### config.mk
export PLATFORM = ihp-sg13g2
export DESIGN_NAME = dmem_access_unit
export DESIGN_NICKNAME = d
export VERILOG_FILES = /design/src/rtl/dmem_access_unit.sv
export SDC_FILE = /design/constraint.sdc
export NUM_CORES = 1
export LEC_CHECK = 0
export BUFFER_PORTS_ARGS = -buffer_cell sg13g2_buf_2
export CELL_PAD_IN_SITES_DETAIL_PLACEMENT = 1
export CELL_PAD_IN_SITES_GLOBAL_PLACEMENT = 2
export CORE_MARGIN = 18
export CORE_UTILIZATION = 34
export CTS_BUF_LIST = sg13g2_buf_4 sg13g2_buf_8
export DETAILED_ROUTE_END_ITERATION = 16
export HOLD_SLACK_MARGIN = 0.03
export PLACE_DENSITY_LB_ADDON = 0.1
export SYNTH_ARGS = -nofsm -noshare
export SYNTH_HDL_FRONTEND = slang
export SYNTH_SLANG_ARGS = --single-unit
### constraint.sdc
create_clock -name clk -period 1.3 [get_ports clk]
set_input_delay 0.13 -clock clk [delete_from_list [all_inputs] [get_ports clk]]
set_output_delay 0.13 -clock clk [all_outputs]
set_load 0.005 [all_outputs]
### src/rtl/dmem_access_unit.sv
// Data-memory access stage: byte-lane/replicated store formatting and the req/gnt/rvalid handshake.
// Optional watchdog abort enabled by defining DMEM_TIMEOUT_EN.
module dmem_access_unit #(
   parameter int MEM_LAT_MAX    = 4,
   parameter int TIMEOUT_CYCLES = 255
) (
   input  logic        clk,
   input  logic        rst_n,
   input  logic        reqValid,
   output logic        reqReady,
   input  logic [31:0] reqAddr,
   input  logic [31:0] reqWdata,
   input  logic [1:0]  reqMemOp,
   input  logic [1:0]  reqMemSize,
   output logic        memReq,
   output logic        memWe,
   output logic [31:0] memAddr,
   output logic [3:0]  memBe,
   output logic [31:0] memWdata,
   input  logic        memGnt,
   input  logic        memRvalid,
   input  logic [31:0] memRdata,
   output logic        respValid,
   output logic [31:0] respRawData,
   output logic [31:0] respAddr,
   output logic [1:0]  respMemOp,
   output logic [1:0]  respMemSize,
   output logic        respMisalign,
   output logic        respBusErr
);

   typedef enum logic [1:0] {IDLE, REQ, WAIT, RESP} state_t;

   state_t      state, state_next;
   logic        accept, is_mem, misaligned, expired, abort;
   logic        we_q, bus_err_q;
   logic [31:0] cap_addr;
   logic [1:0]  cap_op, cap_size;

   // The watchdog must outlast the slowest legal memory response.
   if (TIMEOUT_CYCLES <= MEM_LAT_MAX) begin : g_bad_timeout
      $error("TIMEOUT_CYCLES must exceed MEM_LAT_MAX");
   end

   function automatic logic [3:0] lane_be(input logic [1:0] size, input logic [1:0] lo);
      case (size)
         2'b00:   lane_be = 4'b0001 << lo;
         2'b01:   lane_be = 4'b0011 << {lo[1], 1'b0};
         default: lane_be = 4'b1111;
      endcase
   endfunction

   function automatic logic [31:0] lane_data(input logic [1:0] size, input logic [31:0] d);
      case (size)
         2'b00:   lane_data = {4{d[7:0]}};
         2'b01:   lane_data = {2{d[15:0]}};
         default: lane_data = d;
      endcase
   endfunction

   function automatic logic is_misaligned(input logic [1:0] size, input logic [1:0] lo);
      case (size)
         2'b00:   is_misaligned = 1'b0;
         2'b01:   is_misaligned = lo[0];
         default: is_misaligned = (lo != 2'b00);
      endcase
   endfunction

   assign is_mem     = (reqMemOp == 2'b01) || (reqMemOp == 2'b10);
   assign misaligned = is_misaligned(reqMemSize, reqAddr[1:0]);
   assign accept     = (state == IDLE) && reqValid;

`ifdef DMEM_TIMEOUT_EN
   localparam int CNT_W = ($clog2(TIMEOUT_CYCLES + 1) > 8) ? $clog2(TIMEOUT_CYCLES + 1) : 8;
   localparam logic [CNT_W-1:0] CNT_LAST = CNT_W'(TIMEOUT_CYCLES - 1);

   logic [CNT_W-1:0] wd_cnt;

   always_ff @(posedge clk or negedge rst_n) begin
      if (!rst_n) begin
         wd_cnt <= '0;
      end else if ((state_next == REQ && state != REQ) || (state_next == WAIT && state != WAIT)) begin
         wd_cnt <= '0;
      end else if (state == REQ || state == WAIT) begin
         wd_cnt <= wd_cnt + CNT_W'(1);
      end
   end

   assign expired = (state == REQ || state == WAIT) && (wd_cnt == CNT_LAST);
`else
   assign expired = 1'b0;
`endif

   always_ff @(posedge clk or negedge rst_n) begin
      if (!rst_n) state <= IDLE;
      else        state <= state_next;
   end

   always_comb begin
      state_next = state;
      abort      = 1'b0;
      case (state)
         IDLE: begin
            if (reqValid) state_next = (!is_mem || misaligned) ? RESP : REQ;
         end
         REQ: begin
            if (memGnt) begin
               state_next = we_q ? RESP : WAIT;
            end else if (expired) begin
               state_next = RESP;
               abort      = 1'b1;
            end
         end
         WAIT: begin
            if (memRvalid) begin
               state_next = RESP;
            end else if (expired) begin
               state_next = RESP;
               abort      = 1'b1;
            end
         end
         default: state_next = IDLE;
      endcase
   end

   assign reqReady   = (state == IDLE);
   assign memReq     = (state == REQ);
   assign memWe      = (state == REQ) && we_q;
   assign respValid  = (state == RESP);
   assign respBusErr = bus_err_q;

   // Memory-side fields are frozen at accept; resp* fields update only when entering RESP.
   always_ff @(posedge clk or negedge rst_n) begin
      if (!rst_n) begin
         we_q         <= 1'b0;
         cap_addr     <= '0;
         cap_op       <= '0;
         cap_size     <= '0;
         memAddr      <= '0;
         memBe        <= '0;
         memWdata     <= '0;
         respRawData  <= '0;
         respAddr     <= '0;
         respMemOp    <= '0;
         respMemSize  <= '0;
         respMisalign <= 1'b0;
         bus_err_q    <= 1'b0;
      end else if (accept) begin
         we_q         <= (reqMemOp == 2'b10);
         cap_addr     <= reqAddr;
         cap_op       <= reqMemOp;
         cap_size     <= reqMemSize;
         memAddr      <= {reqAddr[31:2], 2'b00};
         memBe        <= lane_be(reqMemSize, reqAddr[1:0]);
         memWdata     <= lane_data(reqMemSize, reqWdata);
         respMisalign <= is_mem && misaligned;
         bus_err_q    <= 1'b0;
         if (state_next == RESP) begin
            respAddr    <= reqAddr;
            respMemOp   <= reqMemOp;
            respMemSize <= reqMemSize;
            respRawData <= '0;
         end
      end else if ((state == REQ || state == WAIT) && state_next == RESP) begin
         respAddr    <= cap_addr;
         respMemOp   <= cap_op;
         respMemSize <= cap_size;
         respRawData <= (state == WAIT && !abort) ? memRdata : '0;
         bus_err_q   <= abort;
      end
   end

endmodule

### ihp-sg13g2_excerpts/config.mk
# Excerpt of ihp-sg13g2/config.mk
# The design's config.mk overrides what is set with ?=.
export DONT_USE_CELLS += \
sg13g2_lgcp_1 \
sg13g2_sighold \
sg13g2_slgcp_1 \
sg13g2_dfrbp_2
export CORE_MARGIN ?= 17.5
export PLACE_DENSITY ?= 0.65
export MIN_ROUTING_LAYER    ?= Metal2
export MAX_ROUTING_LAYER    ?= Metal5
### ihp-sg13g2_excerpts/tech.lef
# Excerpt of ihp-sg13g2/lef/sg13g2_tech.lef
LAYER Metal2
  TYPE ROUTING ;
  DIRECTION VERTICAL ;
  PITCH 0.48 ;
  WIDTH 0.20 ;
END Metal2
LAYER Metal3
  TYPE ROUTING ;
  DIRECTION HORIZONTAL ;
  PITCH 0.42 ;
  WIDTH 0.20 ;
END Metal3
LAYER Metal4
  TYPE ROUTING ;
  DIRECTION VERTICAL ;
  PITCH 0.48 ;
  WIDTH 0.20 ;
END Metal4
LAYER Metal5
  TYPE ROUTING ;
  DIRECTION HORIZONTAL ;
  PITCH 0.42 ;
  WIDTH 0.20 ;
END Metal5
# Excerpt of ihp-sg13g2/lef/sg13g2_stdcell.lef
SITE CoreSite
  CLASS CORE ;
  SIZE 0.48 BY 3.78 ;
END CoreSite
### ihp-sg13g2_excerpts/setRC.tcl
# Excerpt of ihp-sg13g2/setRC.tcl
# kohm/um and pF/um, for estimates until the routed wires are extracted.
set_layer_rc -layer Metal2 -resistance 2.53519E-03 -capacitance 1.69121E-04
set_layer_rc -layer Metal3 -resistance 1.54329E-03 -capacitance 1.82832E-04
set_layer_rc -layer Metal4 -resistance 6.31424E-04 -capacitance 1.66454E-04
set_layer_rc -layer Metal5 -resistance 6.84051E-04 -capacitance 8.57431E-05
set_wire_rc -signal -resistance 2.07259E-03 -capacitance 1.73072E-04
set_wire_rc -clock -resistance 2.48603E-03 -capacitance 1.44812E-04
### ihp-sg13g2_excerpts/cells.lib
/* Excerpt of the cell library that the flow read, with its values unchanged. It holds, for a
   selection of cell families, the type with the most total area after synthesis (run 1). Some cells
   of the worst setup path after synthesis (run 1) are included. Delay tables are given for some
   arcs of that path, cut to the rows and columns near its slews and loads. Where several tables fit
   an arc's edges, the slowest sets its delay; tables that set no delay on this path are left out.
   Everything else is left out. */
/* ihp-sg13g2/lib/sg13g2_stdcell_typ_1p20V_25C.lib */
library (sg13g2_stdcell_typ_1p20V_25C) {
  delay_model : table_lookup;
  capacitive_load_unit (1,pf);
  leakage_power_unit : "1pW";
  time_unit : "1ns";
  voltage_unit : "1V";
  nom_temperature : 25;
  nom_voltage : 1.2;
  operating_conditions (sg13g2_stdcell_typ_1p20V_25C) {
    process : 1;
    temperature : 25;
    voltage : 1.2;
  }
  lu_table_template (TIMING_DELAY_7x7ds1) {
    variable_1 : input_net_transition;
    variable_2 : total_output_net_capacitance;
  }
  cell (sg13g2_a21oi_1) {
    area : 9.072;
    cell_leakage_power : 114.477;
    pin (Y) {
      direction : "output";
      function : "!((A1*A2)+B1)";
      max_capacitance : 0.3;
    }
    pin (A1) {
      direction : "input";
      capacitance : 0.00301392;
      rise_capacitance : 0.00298592;
      fall_capacitance : 0.00304192;
    }
    pin (A2) {
      direction : "input";
      capacitance : 0.00304949;
      rise_capacitance : 0.00309582;
      fall_capacitance : 0.00300316;
    }
    pin (B1) {
      direction : "input";
      capacitance : 0.00287829;
      rise_capacitance : 0.0029488;
      fall_capacitance : 0.00280779;
    }
  }
  cell (sg13g2_a22oi_1) {
    area : 10.8486;
    pin (Y) {
      direction : "output";
      function : "!((A1*A2)+(B1*B2))";
      max_capacitance : 0.3;
      timing () {
        related_pin : "A2";
        timing_sense : negative_unate;
        timing_type : combinational;
        when : "(A1 * B1)";
        cell_fall (TIMING_DELAY_7x7ds1) {
          index_1 ("0.0966, 0.174");
          index_2 ("0.001, 0.0234, 0.039");
          values ( \
            "0.0785711, 0.180684, 0.24529", \
            "0.0991092, 0.213344, 0.280313" \
          );
        }
      }
      timing () {
        related_pin : "B1";
        timing_sense : negative_unate;
        timing_type : combinational;
        when : "(A1 * !A2)";
        cell_rise (TIMING_DELAY_7x7ds1) {
          index_1 ("0.0186, 0.0966, 0.174");
          index_2 ("0.001, 0.0234");
          values ( \
            "0.0570122, 0.189285", \
            "0.0875936, 0.225227", \
            "0.108453, 0.259634" \
          );
        }
      }
    }
    pin (A1) {
      direction : "input";
      capacitance : 0.00310361;
      rise_capacitance : 0.00308057;
      fall_capacitance : 0.00312665;
    }
    pin (A2) {
      direction : "input";
      capacitance : 0.00309569;
      rise_capacitance : 0.00314706;
      fall_capacitance : 0.00304433;
    }
    pin (B1) {
      direction : "input";
      capacitance : 0.00303787;
      rise_capacitance : 0.00317505;
      fall_capacitance : 0.0029007;
    }
    pin (B2) {
      direction : "input";
      capacitance : 0.00301539;
      rise_capacitance : 0.00307879;
      fall_capacitance : 0.002952;
    }
  }
  cell (sg13g2_buf_8) {
    area : 23.5872;
    pin (X) {
      direction : "output";
      function : "A";
      max_capacitance : 2.4;
      timing () {
        related_pin : "A";
        timing_sense : positive_unate;
        timing_type : combinational;
        cell_rise (TIMING_DELAY_7x7ds1) {
          index_1 ("0.0186, 0.0966, 0.174");
          index_2 ("0.001, 0.1872");
          values ( \
            "0.0558704, 0.128711", \
            "0.0936785, 0.167695", \
            "0.118276, 0.194256" \
          );
        }
        cell_fall (TIMING_DELAY_7x7ds1) {
          index_1 ("0.0186, 0.0966");
          index_2 ("0.001, 0.1872");
          values ( \
            "0.0630408, 0.128584", \
            "0.100198, 0.166951" \
          );
        }
      }
    }
    pin (A) {
      direction : "input";
      capacitance : 0.00856578;
      rise_capacitance : 0.00870885;
      fall_capacitance : 0.00842272;
    }
  }
  cell (sg13g2_dfrbpq_1) {
    area : 48.9888;
    cell_leakage_power : 510.516;
    pin (Q) {
      direction : "output";
      function : "IQ";
      max_capacitance : 0.3;
      timing () {
        related_pin : "CLK";
        timing_sense : non_unate;
        timing_type : rising_edge;
        cell_fall (TIMING_DELAY_7x7ds1) {
          index_1 ("0.0186, 0.0966");
          index_2 ("0.001, 0.0234");
          values ( \
            "0.154285, 0.209118", \
            "0.191894, 0.246853" \
          );
        }
      }
    }
    pin (CLK) {
      direction : "input";
      capacitance : 0.00276968;
      rise_capacitance : 0.00296935;
      fall_capacitance : 0.00253673;
    }
    pin (D) {
      direction : "input";
      capacitance : 0.00141962;
      rise_capacitance : 0.00140953;
      fall_capacitance : 0.00142972;
    }
    pin (RESET_B) {
      direction : "input";
      capacitance : 0.00508666;
      rise_capacitance : 0.00509659;
      fall_capacitance : 0.00507838;
    }
    ff (IQ,IQN) {
      clear : "RESET_B'";
      clocked_on : "CLK";
      next_state : "D";
    }
  }
  cell (sg13g2_mux2_1) {
    area : 18.144;
    cell_leakage_power : 246.339;
    pin (X) {
      direction : "output";
      function : "(!S*A0)+(S*A1)";
      max_capacitance : 0.3;
      timing () {
        related_pin : "S";
        timing_sense : negative_unate;
        timing_type : combinational;
        when : "(A0 * !A1)";
        cell_fall (TIMING_DELAY_7x7ds1) {
          index_1 ("0.0186, 0.0966, 0.174");
          index_2 ("0.001, 0.0234, 0.039");
          values ( \
            "0.138607, 0.204684, 0.240811", \
            "0.171992, 0.237997, 0.274246", \
            "0.193266, 0.259153, 0.295551" \
          );
        }
      }
    }
    pin (A0) {
      direction : "input";
      capacitance : 0.00278055;
      rise_capacitance : 0.00282301;
      fall_capacitance : 0.00273808;
    }
    pin (A1) {
      direction : "input";
      capacitance : 0.00288461;
      rise_capacitance : 0.0029269;
      fall_capacitance : 0.00284232;
    }
    pin (S) {
      direction : "input";
      capacitance : 0.00505031;
      rise_capacitance : 0.00509659;
      fall_capacitance : 0.00500403;
    }
  }
  cell (sg13g2_nor2_1) {
    area : 7.2576;
    pin (Y) {
      direction : "output";
      function : "!(A+B)";
      max_capacitance : 0.3;
      timing () {
        related_pin : "A";
        timing_sense : negative_unate;
        timing_type : combinational;
        cell_rise (TIMING_DELAY_7x7ds1) {
          index_1 ("0.0186, 0.0966");
          index_2 ("0.001, 0.0234");
          values ( \
            "0.0419479, 0.172917", \
            "0.0656106, 0.20404" \
          );
        }
      }
    }
    pin (A) {
      direction : "input";
      capacitance : 0.00304068;
      rise_capacitance : 0.00301218;
      fall_capacitance : 0.00306918;
    }
    pin (B) {
      direction : "input";
      capacitance : 0.00291906;
      rise_capacitance : 0.00299277;
      fall_capacitance : 0.00284534;
    }
  }
  cell (sg13g2_o21ai_1) {
    area : 9.072;
    cell_leakage_power : 126.64;
    pin (Y) {
      direction : "output";
      function : "!((A1+A2)*B1)";
      max_capacitance : 0.3;
    }
    pin (A1) {
      direction : "input";
      capacitance : 0.00337155;
      rise_capacitance : 0.00346418;
      fall_capacitance : 0.00327892;
    }
    pin (A2) {
      direction : "input";
      capacitance : 0.0033406;
      rise_capacitance : 0.00352754;
      fall_capacitance : 0.00315366;
    }
    pin (B1) {
      direction : "input";
      capacitance : 0.00320963;
      rise_capacitance : 0.00329962;
      fall_capacitance : 0.00311964;
    }
  }
}
[Word level (Yosys, flattened, before mapping)]
Index checks and enable logic that the tools add are counted.
Widths: inputs -> output; s select.
Operators by class
  reduce and logical (&&, ||, !) cells: 13
  shift operators: 2
  eq/ne operators: 8
  muxes and demuxes: 24
Operator list (count)
  $mux 32: 7
  $pmux 32 s2: 1
  $mux 2: 10
  $eq 2x2->1 const B: 4
  $pmux 4 s2: 1
  $eq 2x1->1 const B: 3
  $pmux 2 s3: 1
  $logic_and 1x1->1: 4
  $logic_not 2->1: 2
  $reduce_bool 2->1: 2
  $shl 1x2->4 const A: 1
  $shl 2x2->4 const A: 1
  $logic_or 1x1->1: 3
  $mux 1: 3
  $ne 2x1->1 const B: 1
  $pmux 1 s2: 1
  $reduce_and 2->1: 1
  $logic_not 1->1: 1
Storage, ports and cells
  flip-flop bits (word level): 175
  logic and storage cells: 61
  output and inout bits: 142
  bits of input ports: 105

[Longest topological paths before layout]
Gate-level depths: netlist (run 1).
  depth in word-level cells: 11
  depth in mapped cells: 8

[Least setup slack after synthesis (run 1)]
Ideal clock, no wire load.
  path type: register -> register
  from: reg state[1]
  to: reg respAddr[10]
  required time: 1.178 ns
  slack: 0.247 ns
  arrival time: 0.932 ns
  cell stages (with the launch flop): 8
  path buffers: 3
  cells stage by stage: dfrbpq_1 -> buf_8 -> nor2_1 -> a22oi_1 -> a22oi_1 -> buf_8 -> buf_8 -> mux2_1
On the way
  word-level cells in the longest chain between the ends: 6
  elaborated cells on any way between the ends: 15
  classes of those cells: 4 x eq/ne; 5 x mux; 6 x reduce/logical
Ends and longest elaborated chain
  start, declared: line 34  | state_t state, state_next;
  start signal, assigned: line 96  | else state <= state_next;
  $logic_not 2->1 *
  named net reqReady: line 10  | output logic reqReady,
  $pmux 2 s3: line 102  | case (state)
  $eq 2x2->1: line 158, 164
  $logic_and 1x1->1: line 164  | end else if ((state == REQ || state == WAIT) && state_next == RESP) begin
  $reduce_bool 2->1 (no line)
  $reduce_and 2->1 (no line)
  end signal, assigned: line 159  | respAddr <= reqAddr;
  end signal, assigned: line 165  | respAddr <= cap_addr;
  end, declared: line 25  | output logic [31:0] respAddr,
Mark *: on every way through the listed nets, which the timed path passes. The rest lies on a longest branch.
A chain may end at the register's enable or synchronous reset.

[Worst setup path after layout (run 1)]
  from: reg state[0]
  to: reg respAddr[29]
On the way
  word-level cells in the longest chain between the ends: 6
  elaborated cells on any way between the ends: 15
  classes of those cells: 4 x eq/ne; 5 x mux; 6 x reduce/logical
Ends and longest elaborated chain (line)
  $eq 2x2->1, or another cell as far along: 102, 164
  $pmux 2 s3: 102
  $eq 2x2->1: 158, 164
  $logic_and 1x1->1: 164
  $reduce_bool 2->1 (no line)
  $reduce_and 2->1 (no line)
Parallel ways exist; a longest one is shown, timed or not.

[The excerpt's cells in the synthesized netlist (run 1)]
Instances and area
  dfrbpq_1: count 144, area of all instances 7054.4 µm²
  mux2_1: count 99, area of all instances 1796.3 µm²
  o21ai_1: count 46, area of all instances 417.3 µm²
  a21oi_1: count 36, area of all instances 326.6 µm²
  buf_8: count 6, area of all instances 141.5 µm²
  nor2_1: count 19, area of all instances 137.9 µm²
  a22oi_1: count 3, area of all instances 32.5 µm²
  other types (17): count 170, area of all instances 1409.8 µm²
  all cells: count 523, area of all instances 11316.3 µm²

[Slew, load and delay along the worst setup path after synthesis (run 1)]
Ideal clock, no wire load.
Launch
  path type: register -> register
  clock arrival at the launching flip-flop: 0.0000 ns
Arc by arc
  dfrbpq_1: arc CLK -> Q, edge in and out rise -> fall, input slew 0.0000 ns, fanout 1, load 0.0084 pF, arc delay 0.1635 ns
  buf_8: arc A -> X, edge in and out fall -> fall, input slew 0.0358 ns, fanout 6, load 0.0192 pF, arc delay 0.0777 ns
  nor2_1: arc A -> Y, edge in and out fall -> rise, input slew 0.0234 ns, fanout 3, load 0.0141 pF, arc delay 0.1203 ns
  a22oi_1: arc A2 -> Y, edge in and out rise -> fall, input slew 0.1367 ns, fanout 1, load 0.0029 pF, arc delay 0.0984 ns
  a22oi_1: arc B1 -> Y, edge in and out fall -> rise, input slew 0.0569 ns, fanout 1, load 0.0087 pF, arc delay 0.1184 ns
  buf_8: arc A -> X, edge in and out rise -> rise, input slew 0.1159 ns, fanout 5, load 0.0473 pF, arc delay 0.1183 ns
  buf_8: arc A -> X, edge in and out rise -> rise, input slew 0.0407 ns, fanout 10, load 0.0510 pF, arc delay 0.0862 ns
  mux2_1: arc S -> X, edge in and out rise -> fall, input slew 0.0394 ns, fanout 1, load 0.0014 pF, arc delay 0.1488 ns
At the end point
  arrival time: 0.9316 ns
  required time: 1.1782 ns
  slack: 0.2466 ns

==> results of run 1 <==
==> cells in the mapped netlist (3+ instances only) <==
library cell,instances,share of area (%)
a21oi_1,36,2.9
nor2_1,19,1.2
buf_1,42,2.7
buf_2,8,0.64
buf_8,6,1.3
buf_4,4,0.51
buf_16,3,1.2
and2_1,4,0.32
a22oi_1,3,0.29
inv_1,36,1.7
o21ai_1,46,3.7
mux2_1,99,16
dfrbpq_1,144,62
nand2_1,41,2.6
nor2b_1,21,1.7
==> cell families (layout without fill, tap and decap cells) <==
logic type,after synthesis,count (layout)
AO/OA/AOI/OAI,87,87
XOR/XNOR,1,1
buffers and inverters,99,479
flip-flops,144,144
multiplexers,99,99
other,1,3
AND/OR/NAND/NOR,92,92
==> worst max-delay path: stages (launching register included) <==
cell and delay (ps):
dfrbpq_2 210, nor2b_2 150, a22oi_1 80, a22oi_1 140, buf_4 150, buf_4 120
buf_8 90, mux2_1 160
==> repair_timing <==
| action | 4_1_cts | 5_1_grt |
|---|---|---|
| cloned | 0 | 0 |
| pin swaps | 1 | 2 |
| hold endpoints to repair | 48 | 4 |
| hold buffers | 48 | 4 |
| setup buffers | 1 | 0 |
| gates resized for setup | 3 | 11 |
| endpoints found under the setup margin | 9 | 26 |
==> state kept, by name, indices dropped and copies added, names as in the netlist <==
| name | flops |
|---|---|
| respAddr | 32 |
| cap_op | 2 |
| we_q | 1 |
| memBe | 4 |
| state | 2 |
| respMemSize | 2 |
| cap_size | 2 |
| cap_addr | 32 |
| respMemOp | 2 |
| respMisalign | 1 |
| respRawData | 32 |
| memWdata | 32 |
==> routing by layer <==
metal	part of all wire [%]	vias up	GRT usage, %
Metal1	-	2569	-
Metal2	53	2228	19.0
Metal3	47	18	13.3
Metal4	0.19	0	0
Metal5	0	-	0
==> layout by cell type, fill, tap and decap left out, drive strengths merged <==
cell type and count:
o21ai 46, dlygate4sd3 52, buf 375, or2 2
nor3 1, a21o 1, tielo 3, nand2 42
xnor2 1, and2 4, nor2b 22, mux2 99
nor2 19, inv 52, a22oi 3, a21oi 36
nand2b 2, a221oi 1, dfrbpq 144
==> worst paths after layout <==
path                                  start             end  slack, ps  cells past startpoint
max in group asynchronous             rst_n  respRawData[6]        770                      3
worst max register to register     state[0]    respAddr[29]         70                      7
min in group asynchronous             rst_n    respAddr[28]        110                      1
worst min-delay path            reqAddr[24]    cap_addr[24]         50                      2
worst min register to register     memBe[1]        memBe[1]        300                      2
worst max-delay path               state[0]    respAddr[29]         70                      7
==> layout make-up <==
class / count / area (um^2) / area share, %
sequential: 144 / 7060 / 44.8
clock buffer: 49 / 1160 / 7.34
inverter: 36 / 196 / 1.24
tie: 3 / 21.8 / 0.138
timing repair buffer: 378 / 3870 / 24.6
multi-input combinational: 279 / 3360 / 21.3
clock inverter: 16 / 87.1 / 0.553
==> power by group <==
| part | internal [mW] | total, mW | switching, mW |
|---|---|---|---|
| clock | 2.79 | 4.23 | 1.43 |
| sequential | 8.99 | 9.75 | 0.758 |
| combinational | 2.96 | 5.02 | 2.05 |
==> impl_metrics.ini, run 1 <==
[pwr]
power_density_nw_per_um2 = 1210
leakagePower_nw = 1130
vdd_ir_drop_max_mv = 11.0
total_power_mw = 19.0

[cells_and_area]
fillCellCount = 2153
utilization_pct = 47.7
drive_gt1_share_pct = 36.7
area.growth.synth_to_final_pct = 39.1
instances_no_fill = 905
num_antenna_cells = 0
fin_area_um2 = 15700
nets = 996

[placement]
place_ws_ps = -9.52
dp_hpwl_um = 22500
dp_cells = 787
placed_cell_area_um2 = 13600
port_buffers = 243
finalWeightedCongestion = 0.562

[logic_synthesis]
ys_types = 24
yosys.area_share.simple_pct = 6.46
ys.warnings.count = 1
synth_area_um2 = 11300
synth.area.mux_share_pct = 15.9
synth_seq_cells = 144
synth.avg_cell_area_um2 = 21.6
synth_flop_cell = dfrbpq_1
synth-xor-area-share_pct = 0.128
synth_comb_area_leader = multiplexers
ys_seq_area_share_pct = 62.3
postSynthCellCount = 523
synth_compound_area_share_pct = 7.10

[clocking]
clock_latency_ps = 300
cts_buffer_depth = 3
cts_tree = built
clk_pin_slew_ps = 30
cts.sinks = 144
htree_num_levels = 5
cts-root-buf = buf_8
cts-buffers-inserted = 49

[detailed_routing]
initialDrtViolationCount = 177
wl_metal3_um = 13400
metal4_wirelength_um = 55
drc = 0
vias = 4815
ant_nets = 0
metal2Wirelength_um = 15000
first_pass_iters = 4
wl_per_cell_um = 31.5
via_per_inst = 5.32
wl_um = 28500

[global_routing]
grt_pass1_vias = 5536
grt_max_degree = 17
grt_pass1_wl_um = 42300
grt_usage_pct = 7.92
antenna_found_initial = 0
overflow = 0

[timing]
finalClockSkew_ps = 6.15
setup_viol = 0
period_minus_slack_ps = 1230
tightest_slew_ps = 235
drv_fanout = 1
layout_worst_path_cycle_share_pct = 94.4
fmax_ghz = 0.815
rsz0062_at_grt = false
hold_viol = 0
slew_violations = 0
finalSetupTns_ps = 0
hold_ws_ps = 51.6
slew_headroom_pct = 90.6
fin_ws_ps = 72.5

[job]
maxCapViolCount = 0

[floorplanning]
die_x_um = 218
die_y_um = 218
start_util_pct = 34.3
die_area_um2 = 47700
tapCellCount = 0
row_count = 48
ioPinCount = 247
fp.coreArea_um2 = 33000

[critical_path]
crit_arrival_ps = 1400
cp_max_fo = 8
start_kind = register
criticalPathCategory = reg -> reg
cp_data_required_time_ps = 1480
endpoint_kind = register

[worst_hold_path]
worst_hold_path_type = in -> reg

[outcome]
status = finished, violations left
violations = fanout limit
Note: power is estimated with default switching activity, not from simulation.
==> run 2: changes to the inputs <==
--- a/config.mk
+++ b/config.mk
@@ -14,6 +14,7 @@
 export DETAILED_ROUTE_END_ITERATION = 16
 export HOLD_SLACK_MARGIN = 0.03
 export PLACE_DENSITY_LB_ADDON = 0.1
+export SETUP_SLACK_MARGIN = 0.3
 export SYNTH_ARGS = -nofsm -noshare
 export SYNTH_HDL_FRONTEND = slang
 export SYNTH_SLANG_ARGS = --single-unit
==> run 2 against run 1 <==
The run still ends with fanout limit unresolved. Critical path depth stayed put. Core utilization up 3.2 points. Final cell count is 3.3% higher. Combinational power rose by 21%. Total power up 5.7%. Sequential power about the same. Sequential cell count unchanged. Wire length increased by 1.2%. Setup slack gained 110 ps. Fmax rose by 9.7%. Critical path type unchanged.
==> impl_metrics.ini, run 2 (synthesis gave the netlist of run 1 again) <==
[outcome]
status = finished, violations left
violations = fanout limit

[cells_and_area]
nets = 1026
area.growth.synth_to_final_pct = 48.5
layout_common_cells = buf_2, dfrbpq_1, mux2_1
drive_gt1_share_pct = 38.9
layout_commonest_cell = buf_2
num_antenna_cells = 0
fin_area_um2 = 16800

[detailed_routing]
via_per_inst = 5.32
ant_nets = 0
initialDrtViolationCount = 168
wl_um = 28800
first_pass_iters = 4
drc = 0
vias = 4973
wl_per_cell_um = 30.8

[global_routing]
grt_pass1_wl_um = 42500
overflow = 0
grt_pass1_vias = 5783
grt_max_degree = 17
antenna_found_initial = 0
grt_usage_pct = 7.93

[clocking]
cts_buffer_depth = 3
cts_tree = built
clock_latency_ps = 300
cts-root-buf = buf_8
htree_num_levels = 5
clk_pin_slew_ps = 30
cts-buffers-inserted = 49
cts.sinks = 144

[critical_path]
cp_data_required_time_ps = 1480
cpMostUsedCell = buf_8
rrSetupSlack_ps = 180
criticalPathCategory = reg -> reg
worstRegToRegCells = 7
crit_arrival_ps = 1300
reg2reg_to = respAddr[16]
slowest_delay_ps = 210
cp_max_fo = 6
crit_start = state[0]
cp_slowest_cell = dfrbpq_2
crit_chain = nor2b_2 > a21oi_2 > a22oi_1 > buf_2 > buf_8 > buf_8 > mux2_1
rr_startpoint = state[0]
endpoint_kind = register
start_kind = register

[timing]
slew_headroom_pct = 91.1
setup_viol = 0
slew_violations = 0
layout_worst_path_cycle_share_pct = 86.1
rsz0062_at_grt = true
hold_viol = 0
fin_ws_ps = 181
fmax_ghz = 0.893
period_minus_slack_ps = 1120
finalClockSkew_ps = 5.38
tightest_slew_ps = 223
drv_fanout = 1

[pwr]
comb_power_share_pct = 30.2
power_density_nw_per_um2 = 1190
p_switching_mw = 4.47
leakagePower_nw = 1100
seq_power_share_pct = 48.7
total_power_mw = 20.1
vdd_ir_drop_max_mv = 20.1
internal_power_mw = 15.6
netSwitchingFraction_pct = 22.3
power.share.clock_pct = 21.0

[floorplanning]
die_area_um2 = 47700
ioPinCount = 247
die_x_um = 218
die_y_um = 218
fp.coreArea_um2 = 33000
start_util_pct = 34.3
row_count = 48
tapCellCount = 0

[worst_hold_path]
min_to = cap_addr[28]
worst_hold_path_type = in -> reg
hold_depth = 2
hold_start = reqAddr[28]

[placement]
place_ws_ps = -126
placed_cell_area_um2 = 13700
finalWeightedCongestion = 0.556
port_buffers = 243
dp_hpwl_um = 22300

[job]
maxCapViolCount = 0
-- run 2: worst max path at each step --
stage / end / slack, ps
after global routing: respAddr[16] / 120
final: respAddr[16] / 180
after floorplan: respAddr[10] / 300
after detailed placement: respAddr[28] / -130
after CTS: respAddr[16] / 190
after global placement: respAddr[14] / 100
-- run 2: through the flow --
step                      utilization (%)  setup TNS [ps]  hold WS [ps]  std cells
final                                50.9               0          46.2        935
after global routing                 50.9               0          30.4        935
after CTS                            49.5               0          32.6        924
after detailed placement             41.5           -1020           290        784
after global placement               41.4               0           286        783
after floorplan                         -               0           225        525
-- run 2: critical path: cells and delay by family (launching register included) --
family          cells  cell delay, ps
simple gates        1             150
buf+inv             3             300
flops               1             210
compound gates      2             180
mux                 1             160
-- run 2: power by group through the flow --
| stage | registers [mW] | logic (mW) | clock network [mW] |
|---|---|---|---|
| detailed placement | 9.82 | 5.07 | 0 |
| finish | 9.78 | 6.07 | 4.22 |
| CTS | 9.81 | 5.80 | 4.28 |
| global placement | 9.80 | 4.96 | 0 |
| floorplan | 9.58 | 2.88 | 0 |
| global route | 9.96 | 6.55 | 4.50 |
-- run 2: cell type report --
cell class,instances,area [um^2]
tie cells,3,21.8
flip-flops and latches,144,7060
multi-input cells,279,3410
clock inverters,16,87.1
inverters,36,196
clock buffers,49,1160
repair buffers,408,4880
fillers,2062,16200
-- run 2: repair_timing --
item                       in CTS  in global routing
setup endpoints to repair     127                115
gates resized for setup        40                 29
hold buffers                   54                  4
pin swaps                       4                  6
setup buffers                  21                  7
hold endpoints to repair       54                  4
-- run 2: per-layer routing --
| layer | wire length [um] | track usage (%) | vias up |
|---|---|---|---|
| Metal1 | - | - | 2636 |
| Metal3 | 13200 | 12.9 | 14 |
| Metal4 | 78 | 0 | 0 |
| Metal2 | 15600 | 19.5 | 2323 |
| Metal5 | 0 | 0 | - |
